## config.mk

```make
export PLATFORM = ihp-sg13g2
export DESIGN_NAME = ahb_arbiter_flat
export DESIGN_NICKNAME = d
export VERILOG_FILES = /design/src/rtl/ahb_pkg.sv /design/src/rtl/ahb_arbiter_if.sv /design/src/rtl/ahb_beatcounter.sv /design/src/rtl/ahb_arbiter.sv /design/src/flat_wrapper.sv
export SDC_FILE = /design/constraint.sdc
export NUM_CORES = 1
export LEC_CHECK = 0
export ABC_AREA = 1
export BUFFER_PORTS_ARGS = -buffer_cell sg13g2_buf_2
export CORE_AREA = 20 20 83 86
export DETAILED_ROUTE_END_ITERATION = 12
export DIE_AREA = 0 0 103 106
export GPL_TIMING_DRIVEN = 0
export PLACE_DENSITY = 0.5
export SETUP_SLACK_MARGIN = 0.5
export SLEW_MARGIN = 25
export SYNTH_ARGS = -nofsm -noshare
export SYNTH_HDL_FRONTEND = slang
export SYNTH_HIERARCHICAL = 1
export SYNTH_SLANG_ARGS = --single-unit
```

## constraint.sdc

```tcl
create_clock -name HCLK -period 1.99 [get_ports HCLK]
set_input_delay 0.2985 -clock HCLK [delete_from_list [all_inputs] [get_ports HCLK]]
set_output_delay 0.2985 -clock HCLK [all_outputs]
set_load 0.02 [all_outputs]
```

## src/rtl/ahb_pkg.sv

```systemverilog
// Shared definitions for the two-manager AHB arbiter.
// Holds the HTRANS/HBURST encodings, the arbiter state enum, the manager
// index constants and the burst-length decode function.
package ahb_pkg;

   localparam logic [1:0] HtransIdle   = 2'b00;
   localparam logic [1:0] HtransBusy   = 2'b01;
   localparam logic [1:0] HtransNonseq = 2'b10;
   localparam logic [1:0] HtransSeq    = 2'b11;

   localparam logic [2:0] HburstSingle = 3'b000;
   localparam logic [2:0] HburstIncr4  = 3'b011;
   localparam logic [2:0] HburstIncr8  = 3'b101;
   localparam logic [2:0] HburstIncr16 = 3'b111;

   // Manager indices, also the encoding of the Owner bit
   localparam logic MgrIfu = 1'b0;
   localparam logic MgrLsu = 1'b1;

   typedef enum logic [1:0] {
      StIdle    = 2'd0,
      StContend = 2'd1,
      StResume  = 2'd2
   } arb_state_e;

   // Number of beats in a burst; unsupported encodings count as one beat
   function automatic logic [4:0] burst_len(input logic [2:0] hburst);
      logic [4:0] len;
      case (hburst)
         HburstIncr4:  len = 5'd4;
         HburstIncr8:  len = 5'd8;
         HburstIncr16: len = 5'd16;
         default:      len = 5'd1;
      endcase
      return len;
   endfunction

endpackage

```

## src/rtl/ahb_arbiter_if.sv

```systemverilog
// Bus-side signal bundle of the AHB arbiter.
//   IFUReq/LSUReq      manager requests (HTRANS != IDLE at each controller input)
//   HREADY             subordinate ready
//   HTRANS/HBURST      attributes of the currently selected transaction
//   *Save/*Restore     controls to the controller-input stages
//   *Disable           blocks a controller-input stage from the bus
//   LSUSelect          output mux select, 1 = LSU drives the bus
// Modport slave is the arbiter's view; modport master is the environment's view.
interface ahb_arbiter_if;
   import ahb_pkg::*;

   logic       IFUReq;
   logic       LSUReq;
   logic       HREADY;
   logic [1:0] HTRANS;
   logic [2:0] HBURST;
   logic       IFUSave;
   logic       IFURestore;
   logic       IFUDisable;
   logic       LSUSave;
   logic       LSURestore;
   logic       LSUDisable;
   logic       LSUSelect;

   modport slave (
      input  IFUReq, LSUReq, HREADY, HTRANS, HBURST,
      output IFUSave, IFURestore, IFUDisable, LSUSave, LSURestore, LSUDisable, LSUSelect
   );

   modport master (
      output IFUReq, LSUReq, HREADY, HTRANS, HBURST,
      input  IFUSave, IFURestore, IFUDisable, LSUSave, LSURestore, LSUDisable, LSUSelect
   );

endinterface

```

## src/rtl/ahb_beatcounter.sv

```systemverilog
// Beat counter for the transaction currently on the bus.
//   clk_i, rst_i     clock, asynchronous active-high reset
//   hready_i         subordinate ready
//   htrans_i         HTRANS of the selected transaction
//   hburst_i         HBURST of the selected transaction
//   beat_count_o     beats accepted so far in the current burst
//   final_beat_o     the last beat of the burst is accepted this cycle
module ahb_beatcounter
   import ahb_pkg::*;
(
   input  logic       clk_i,
   input  logic       rst_i,
   input  logic       hready_i,
   input  logic [1:0] htrans_i,
   input  logic [2:0] hburst_i,
   output logic [3:0] beat_count_o,
   output logic       final_beat_o
);

   logic [3:0] beat_count_d, beat_count_q;
   logic [4:0] len;
   logic       beat_accepted;

   always_comb begin
      len           = burst_len(hburst_i);
      beat_accepted = hready_i && (htrans_i != HtransIdle);
      final_beat_o  = beat_accepted && ({1'b0, beat_count_q} == (len - 5'd1));
      beat_count_d  = beat_count_q;
      if (final_beat_o) begin
         beat_count_d = '0;
      end else if (beat_accepted) begin
         beat_count_d = beat_count_q + 4'd1;
      end
   end

   always_ff @(posedge clk_i or posedge rst_i) begin
      if (rst_i) begin
         beat_count_q <= '0;
      end else begin
         beat_count_q <= beat_count_d;
      end
   end

   assign beat_count_o = beat_count_q;

endmodule

```

## src/rtl/ahb_arbiter.sv

```systemverilog
// Two-manager AHB arbiter (IFU = index 0, LSU = index 1).
//   HCLK      bus clock
//   HRESET    asynchronous active-high reset
//   bus       ahb_arbiter_if.slave: requests, HREADY, selected HTRANS/HBURST in;
//             Save/Restore/Disable controls and LSUSelect out
// On contention the loser's pending transaction is saved, the winner runs its
// burst (CONTEND), then ownership passes back and the loser's transaction is
// restored (RESUME). A burst in progress is never interrupted.
// Optional macro AHB_ARB_ROUNDROBIN_EN: contention is resolved by alternating
// against the last owner instead of fixed LSU priority.
module ahb_arbiter
   import ahb_pkg::*;
(
   input logic          HCLK,
   input logic          HRESET,
   ahb_arbiter_if.slave bus
);

   arb_state_e state_d, state_q;
   logic       owner_d, owner_q;
   logic [3:0] beat_count;
   logic       final_beat;
   logic       locked;
   logic       both_req;
   logic       winner;
   logic       lsu_sel;
   logic [1:0] save, restore, dis;

`ifdef AHB_ARB_ROUNDROBIN_EN
   logic last_owner_d, last_owner_q;
`endif

   ahb_beatcounter u_beat (
      .clk_i        (HCLK),
      .rst_i        (HRESET),
      .hready_i     (bus.HREADY),
      .htrans_i     (bus.HTRANS),
      .hburst_i     (bus.HBURST),
      .beat_count_o (beat_count),
      .final_beat_o (final_beat)
   );

   assign locked   = (beat_count != 4'd0);
   assign both_req = bus.IFUReq && bus.LSUReq;

`ifdef AHB_ARB_ROUNDROBIN_EN
   assign winner = both_req ? ~last_owner_q : bus.LSUReq;
`else
   assign winner = bus.LSUReq ? MgrLsu : MgrIfu;
`endif

   always_comb begin
      state_d = state_q;
      owner_d = owner_q;
      lsu_sel = owner_q;
      save    = '0;
      restore = '0;
      dis     = '0;
      case (state_q)
         StIdle: begin
            if (!locked) begin
               lsu_sel = winner;
               if (bus.HREADY) begin
                  owner_d = winner;
               end
               if (both_req) begin
                  dis[~winner] = 1'b1;
                  if (bus.HREADY) begin
                     save[~winner] = 1'b1;
                     state_d       = StContend;
                  end
               end
            end else if (both_req) begin
               // Burst in flight: current owner keeps the bus
               dis[~owner_q] = 1'b1;
            end
         end
         StContend: begin
            dis[~owner_q] = 1'b1;
            if (final_beat) begin
               owner_d = ~owner_q;
               state_d = StResume;
            end
         end
         StResume: begin
            restore[owner_q] = 1'b1;
            dis[~owner_q]    = 1'b1;
            if (bus.HREADY) begin
               state_d = StIdle;
            end
         end
         default: state_d = StIdle;
      endcase
   end

`ifdef AHB_ARB_ROUNDROBIN_EN
   assign last_owner_d = owner_d;

   always_ff @(posedge HCLK or posedge HRESET) begin
      if (HRESET) begin
         last_owner_q <= MgrIfu;
      end else begin
         last_owner_q <= last_owner_d;
      end
   end
`endif

   always_ff @(posedge HCLK or posedge HRESET) begin
      if (HRESET) begin
         state_q <= StIdle;
         owner_q <= MgrIfu;
      end else begin
         state_q <= state_d;
         owner_q <= owner_d;
      end
   end

   assign bus.LSUSelect  = lsu_sel;
   assign bus.IFUSave    = save[MgrIfu];
   assign bus.LSUSave    = save[MgrLsu];
   assign bus.IFURestore = restore[MgrIfu];
   assign bus.LSURestore = restore[MgrLsu];
   assign bus.IFUDisable = dis[MgrIfu];
   assign bus.LSUDisable = dis[MgrLsu];

endmodule

```

## src/flat_wrapper.sv

```systemverilog
// flat-port wrapper written by rule: the top's interface ports become plain ports
module ahb_arbiter_flat import ahb_pkg::*;
  (HCLK, HRESET, bus_IFUReq, bus_LSUReq, bus_HREADY, bus_HTRANS, bus_HBURST, bus_IFUSave, bus_IFURestore, bus_IFUDisable, bus_LSUSave, bus_LSURestore, bus_LSUDisable, bus_LSUSelect);
  ahb_arbiter_if bus_i ();
  input logic HCLK;
  input logic HRESET;
  input wire logic [$bits(bus_i.IFUReq)-1:0] bus_IFUReq;
  input wire logic [$bits(bus_i.LSUReq)-1:0] bus_LSUReq;
  input wire logic [$bits(bus_i.HREADY)-1:0] bus_HREADY;
  input wire logic [$bits(bus_i.HTRANS)-1:0] bus_HTRANS;
  input wire logic [$bits(bus_i.HBURST)-1:0] bus_HBURST;
  output wire logic [$bits(bus_i.IFUSave)-1:0] bus_IFUSave;
  output wire logic [$bits(bus_i.IFURestore)-1:0] bus_IFURestore;
  output wire logic [$bits(bus_i.IFUDisable)-1:0] bus_IFUDisable;
  output wire logic [$bits(bus_i.LSUSave)-1:0] bus_LSUSave;
  output wire logic [$bits(bus_i.LSURestore)-1:0] bus_LSURestore;
  output wire logic [$bits(bus_i.LSUDisable)-1:0] bus_LSUDisable;
  output wire logic [$bits(bus_i.LSUSelect)-1:0] bus_LSUSelect;
  assign bus_i.IFUReq = bus_IFUReq;
  assign bus_i.LSUReq = bus_LSUReq;
  assign bus_i.HREADY = bus_HREADY;
  assign bus_i.HTRANS = bus_HTRANS;
  assign bus_i.HBURST = bus_HBURST;
  assign bus_IFUSave = bus_i.IFUSave;
  assign bus_IFURestore = bus_i.IFURestore;
  assign bus_IFUDisable = bus_i.IFUDisable;
  assign bus_LSUSave = bus_i.LSUSave;
  assign bus_LSURestore = bus_i.LSURestore;
  assign bus_LSUDisable = bus_i.LSUDisable;
  assign bus_LSUSelect = bus_i.LSUSelect;
  ahb_arbiter u_core (.HCLK(HCLK), .HRESET(HRESET), .bus(bus_i));
endmodule
```

==> flow_summary_export.csv, run 1 <==
group,metric,value,unit
global_routing,grt_pass1_vias,569,
global_routing,grt_usage,2.62,%
timing,drv_fanout,0,
synthesis,syn_area_per_cell,11.8,sq um
placed_design,place_congestion,0.472,
finish,multi_input_comb_area,562,sq um
power_and_ir_drop,leakagePower,164,nW
setup_path,reg2reg_slack,0.95,ns
setup_path,worst-r2r-cell-count,11,
synthesis,synth.distinct_cells,18,
run_status,status,"finished, final reports clean",
timing,tightest_slew,0.183,ns
setup_path,endpoint,"bus_IFUSave",
floorplan,io_pins,17,
flow_run,drv_cap,0,
clocking,path_clk_slew,0.04,ns
timing,grt_setup_unrepaired,"no",
worst_hold_path,worstHoldStart,"u_core/owner_q",
clocking,cts_htree_levels,1,
routing,via_per_inst,4.98,
setup_path,start_kind,"flop",
power_and_ir_drop,ir_worst_vdd,2240,uV
routing,drtIter0Drc,8,
setup_path,startpoint,"u_core/state_q[0]",
timing,fin_crit_sh,61.0,%
global_routing,grt_max_degree,9,
synthesis,ys.warnings.count,5,
timing,finalClockSkew,0.000591,ns
setup_path,r2r-start,"u_core/u_beat/beat_count_o[0]",
finish,drive_gt1_share,33.7,%
clocking,post-cts-setup-buffers,0,
clocking,cts_buffer_depth,2,
synthesis,synth.top_cell.area_share,34.2,%
synthesis,synth_area,1000,sq um
floorplan,core,3770,sq um
setup_path,worstPathRequired,1.69,ns
clocking,clkLatencyLatePin,0.15,ns
timing,finalSetupTns,0,ns
routing,drc,0,
finish,diodes,0,
clocking,cts_hold_buf,0,
synthesis,synth_seq_cells,7,
timing,max_clock_freq,824,MHz
placed_design,portBuffers,15,
floorplan,die_h,106,um
global_routing,grt_overflow,0,
setup_path,worstPathArrival,0.92,ns
setup_path,path_max_fanout,8,
power_and_ir_drop,p_per_area,509,nW/um^2
synthesis,synth_top_cell_by_area,"dfrbpq_1",
synthesis,yosys-top-cells-area,"dfrbpq_1, nand2_1, nor2_2",
global_routing,grt_pass1_wl,3.10,mm
clocking,clock_tree.root_cell,"buf_2",
setup_path,reg2reg_to,"u_core/owner_q",
floorplan,fp.dieArea,10900,sq um
timing,timing.hold.ws,0.303,ns
routing,vias,518,
routing,routedWlPerCell,17.9,um
floorplan,initial_core_util,26.6,%
timing,slew_violations,0,
routing,firstDrtPassIters,4,
synthesis,synth_flop_cell,"dfrbpq_1",
timing,setup_violations,0,
clocking,cts_resized,0,
floorplan,die_w,103,um
clocking,cts_inserted_buffers,3,
synthesis,syn_inst,85,
finish,fin_nets,115,
global_routing,antenna_found_initial,0,
setup_path,cp-end-kind,"output port",
clocking,cts.sink_count,7,
finish,seqCellArea,343,sq um
finish,final_cell_mix,"buf_2, nand2_1, inv_1",
finish,synthToLayoutAreaGrowth,16.8,%
clocking,cts_tree,"done",
routing,wirelength,1.86,mm
worst_hold_path,hold_path.class,"reg -> reg",
synthesis,syn_nets,95,
placed_design,post-dp-hpwl,1.62,mm
synthesis,ys_seq_area_share,34.2,%
timing,hold_viol,0,
timing,relSlewSlack,92.7,%
timing,period_needed,1.21,ns
setup_path,critical_path_class,"reg -> out",
floorplan,taps,0,
floorplan,rows,16,
finish,final.fill_count,275,
routing,antenna_left,0,
==> synthesized netlist by cell type (2+ instances only) <==
master,count
a21oi_1,3
dfrbpq_1,7
inv_1,10
inv_2,4
nand2_1,18
nand2_2,4
nand2b_1,3
nand3_1,6
nor2_1,5
nor2_2,7
nor2b_2,2
nor3_1,3
o21ai_1,8
==> registers in the layout (all words and copies together), names as in the netlist <==
name and count:
u_core/u_beat/beat_count_o 4, u_core/state_q 2, u_core/owner_q 1
==> per-layer routing <==
metal / global-route usage, % / wire length (um)
Metal5: 0 / 0
Metal4: 0 / 0
Metal3: 3.88 / 750
Metal2: 7.08 / 1110
==> logic make-up after synthesis <==
group,synth area share (%)
buffers and inverters,9.04
DFF,34.2
xor gates and xnor gates,2.89
AOI/OAI and AO/OA,11.2
other,0.723
and+or+nand+nor,42.0
==> area by class of cell <==
cell class,count,area share [%]
plain buffers,1,0.619
clock buffers,3,2.32
clock inverters,1,0.464
inverters,14,7.12
multi-input cells,62,48.0
flip-flops and latches,7,29.3
tie cells,1,0.619
repair buffers,15,11.6
==> critical path, stage by stage, from the launching register on <==
cell and delay (ns):
dfrbpq_1 0.26, nor2_2 0.08, nor2b_2 0.15, nand3_1 0.13
inv_1 0.05, buf_2 0.10
==> through the flow <==
stage / utilization [%] / std cells / setup WS, ns / instance area (sq um) / power, mW
2_1_floorplan: - / 85 / 1.02 / 1000 / 0.473
3_3_place_gp: 30.2 / 100 / 0.781 / 1140 / 0.539
3_5_place_dp: 30.2 / 100 / 0.792 / 1140 / 0.541
4_1_cts: 31.1 / 104 / 0.769 / 1170 / 0.602
5_1_grt: 31.1 / 104 / 0.648 / 1170 / 0.642
6_report: 31.1 / 104 / 0.776 / 1170 / 0.597
==> where the power goes <==
| part | total (mW) | switching [mW] | internal, mW |
|---|---|---|---|
| registers | 0.297 | 0.0396 | 0.258 |
| logic | 0.238 | 0.137 | 0.100 |
| clock network | 0.0618 | 0.0305 | 0.0312 |
==> worst min path at each step <==
stage,slack [ns],depth (start not counted),endpoint
global placement,0.30,2,u_core/owner_q
global route,0.35,2,u_core/owner_q
CTS,0.31,2,u_core/owner_q
floorplan,0.28,2,u_core/owner_q
detailed placement,0.30,2,u_core/owner_q
finish,0.30,2,u_core/owner_q
No activity file was read; power rests on OpenSTA's default activity.
==> inputs of run 2 (changes only) <==
ABC_AREA = 0   (was 1)
PLACE_DENSITY = 0.49   (was 0.5)
clock period = 1.25 ns   (was 1.99 ns; I/O delays follow)
==> run 2 against run 1 <==
  * Cell area grew 26%
  * Global-route usage increased by 0.88 points
  * Sequential power is 59% higher
  * Utilization is 8.2 points higher
  * Via count grew 18%
  * Synthesized area fell by 2.9%
  * Hold slack lost 0.065 ns
  * Register-to-register slack worse by 0.81 ns
  * Sequential share of layout area fell by 5.6 points
  * First-iteration DRC count up 110%
==> flow_summary_export.csv, run 2 <==
group,metric,value,unit
run_status,status,"finished, final reports clean",
floorplan,initial_core_util,25.8,%
synthesis,syn_area_per_cell,13.7,sq um
setup_path,worstPathArrival,1.00,ns
placed_design,dp_worst_setup_slack,0.0490,ns
worst_hold_path,worstHoldEndpoint,"u_core/state_q[1]",
clocking,cts_tree,"done",
setup_path,worst-r2r-cell-count,7,
worst_hold_path,holdPathStages,2,
routing,firstDrtPassIters,4,
synthesis,ys.warnings.count,5,
floorplan,fp.dieArea,10900,sq um
floorplan,die_h,106,um
finish,fin_nets,127,
setup_path,cp-end-kind,"output port",
flow_run,drv_cap,0,
finish,seqCellArea,350,sq um
power_and_ir_drop,leakagePower,149,nW
routing,routedWlPerCell,21.1,um
setup_path,path_max_fanout,4,
power_and_ir_drop,p_per_area,849,nW/um^2
finish,synthToLayoutAreaGrowth,52.1,%
global_routing,grt_max_degree,9,
floorplan,taps,0,
synthesis,synth_seq_cells,7,
floorplan,rows,16,
timing,period_needed,1.18,ns
synthesis,syn_nets,81,
timing,finalClockSkew,0.00126,ns
synthesis,synthXorXnorAreaFrac,4.47,%
routing,drc,0,
synthesis,synth_comb_area_leader,"simple AND/OR/NAND/NOR gates",
finish,final_cell_mix,"buf_2, buf_1, nor2_1",
clocking,path_clk_slew,0.04,ns
worst_hold_path,worstHoldStart,"bus_HREADY",
timing,max_clock_freq,845,MHz
finish,final.fill_count,267,
placed_design,portBuffers,15,
synthesis,synth_top_cell_by_area,"dfrbpq_1",
setup_path,r2r-start,"u_core/u_beat/beat_count_o[1]",
placed_design,place_inst,88,
finish,diodes,0,
synthesis,synth_area,974,sq um
routing,antenna_left,0,
setup_path,cp_slowest_cell,"or4_1",
routing,vias,610,
synthesis,synth_common_cells,"nor2_1, dfrbpq_1, nand2b_1",
synthesis,synth_flop_cell,"dfrbpq_1",
synthesis,synth.top_cell.area_share,35.2,%
routing,wirelength,2.45,mm
setup_path,critPathBufInv,1,
timing,hold_viol,0,
placed_design,post-dp-hpwl,1.67,mm
setup_path,slowest_delay,0.23,ns
synthesis,synth.distinct_cells,26,
finish,final_util,39.3,%
finish,fin_cells,116,
synthesis,ys_seq_area_share,35.2,%
finish,drive_gt1_share,37.9,%
clocking,cts.sink_count,7,
placed_design,placed_area,1140,sq um
floorplan,io_pins,17,
timing,slew_violations,0,
global_routing,grt_pass1_wl,4.18,mm
clocking,cts_htree_levels,1,
clocking,cts_inserted_buffers,3,
worst_hold_path,hold_path.class,"in -> reg",
setup_path,reg2reg_slack,0.14,ns
clocking,clock_tree.root_cell,"buf_2",
timing,fin_crit_sh,94.6,%
synthesis,yosys.area_share.simple,38.4,%
timing,fin_ws,0.0669,ns
synthesis,syn_inst,71,
setup_path,start_kind,"flop",
setup_path,cp_cell_sequence,"or4_1, nor3_2, mux2_2, buf_8",
placed_design,place_congestion,0.491,
synthesis,yosys-top-cells-area,"dfrbpq_1, nor2_1, nand2b_1",
timing,tightest_slew,0.215,ns
floorplan,die_w,103,um
synthesis,synthMuxAreaShare,2.05,%
routing,via_per_inst,5.26,
floorplan,core,3770,sq um
synthesis,synth_compound_area_share,15.3,%
synthesis,yosysMostFrequentCell,"nor2_1",
timing,relSlewSlack,91.4,%
routing,wl_metal4,35,um
timing,setup_violations,0,
timing,timing.hold.ws,0.237,ns
setup_path,worstPathRequired,1.06,ns
timing,finalSetupTns,0,ns
finish,largest_reg_flops,4,
global_routing,grt_overflow,0,
global_routing,grt_usage,3.50,%
clocking,cts_hold_buf,0,
power_and_ir_drop,ir_worst_vdd,7100,uV
routing,drtIter0Drc,17,
clocking,clkLatencyLatePin,0.15,ns
global_routing,antenna_found_initial,0,
timing,drv_fanout,0,
setup_path,cp_top_family,"simple AND/OR/NAND/NOR gates",
routing,drt-metal2-wl,1.49,mm
power_and_ir_drop,total_power,1.26,mW
finish,final_area,1480,sq um
timing,grt_setup_unrepaired,"yes",
finish,multi_input_comb_area,617,sq um
routing,metal3WireLength,930,um
setup_path,critical_path_class,"reg -> out",
clocking,cts_buffer_depth,2,
setup_path,reg2reg_to,"u_core/owner_q",
global_routing,grt_pass1_vias,671,
==> run 2: worst max path at each step <==
| stage | startpoint | to | slack, ns | cells past startpoint |
|---|---|---|---|---|
| final | u_core/u_beat/beat_count_o[1] | bus_LSUSelect | 0.07 | 4 |
| after global routing | u_core/u_beat/beat_count_o[1] | bus_IFUDisable | 0.004 | 5 |
| after CTS | u_core/u_beat/beat_count_o[1] | bus_LSUSelect | 0.08 | 4 |
| after detailed placement | bus_HBURST[0] | u_core/owner_q | 0.05 | 7 |
| after global placement | bus_HBURST[0] | u_core/owner_q | 0.06 | 7 |
| after floorplan | u_core/u_beat/beat_count_o[0] | u_core/owner_q | 0.22 | 6 |
==> run 2: cells by family (layout without fill, tap and decap cells) <==
logic type | count (synthesis) | in the layout
other cells | 1 | 1
mux | 1 | 1
simple gates | 39 | 39
buf+inv | 6 | 51
xor+xnor | 3 | 3
flops | 7 | 7
compound gates | 14 | 14
==> run 2: cell type report <==
cell class,count,share of cell area [%]
multi-input cells,57,41.6
flip-flops and latches,7,23.6
plain buffers,2,1.10
repair buffers,41,29.5
clock inverters,1,0.367
inverters,4,1.47
tie cells,1,0.490
clock buffers,3,1.84
==> run 2: repair_timing <==
item | CTS | global route
pin swaps | 8 | 7
setup endpoints to repair | 12 | 12
gates resized for setup | 11 | 5
setup buffers | 23 | 1
==> run 2: power by group <==
| part | internal, mW | switching [mW] |
|---|---|---|
| Combinational | 0.392 | 0.298 |
| Sequential | 0.420 | 0.0515 |
| Clock | 0.0497 | 0.0486 |
==> run 2: per-layer routing <==
metal   global-route usage, %  part of all wire, %  vias up
Metal1                      -                    -      341
Metal2                   9.61                   61      255
Metal3                   5.07                   38       14
Metal4                      0                  1.4        0
Metal5                      0                    0        -
==> run 2: worst reg2reg max path, stage delays in order (launching register included) <==
cell      delay [ns]
dfrbpq_2        0.21
buf_8           0.08
nand3_1         0.11
and3_1          0.10
a221oi_1        0.11
and2_2          0.16
a21oi_1         0.07
a221oi_1        0.13
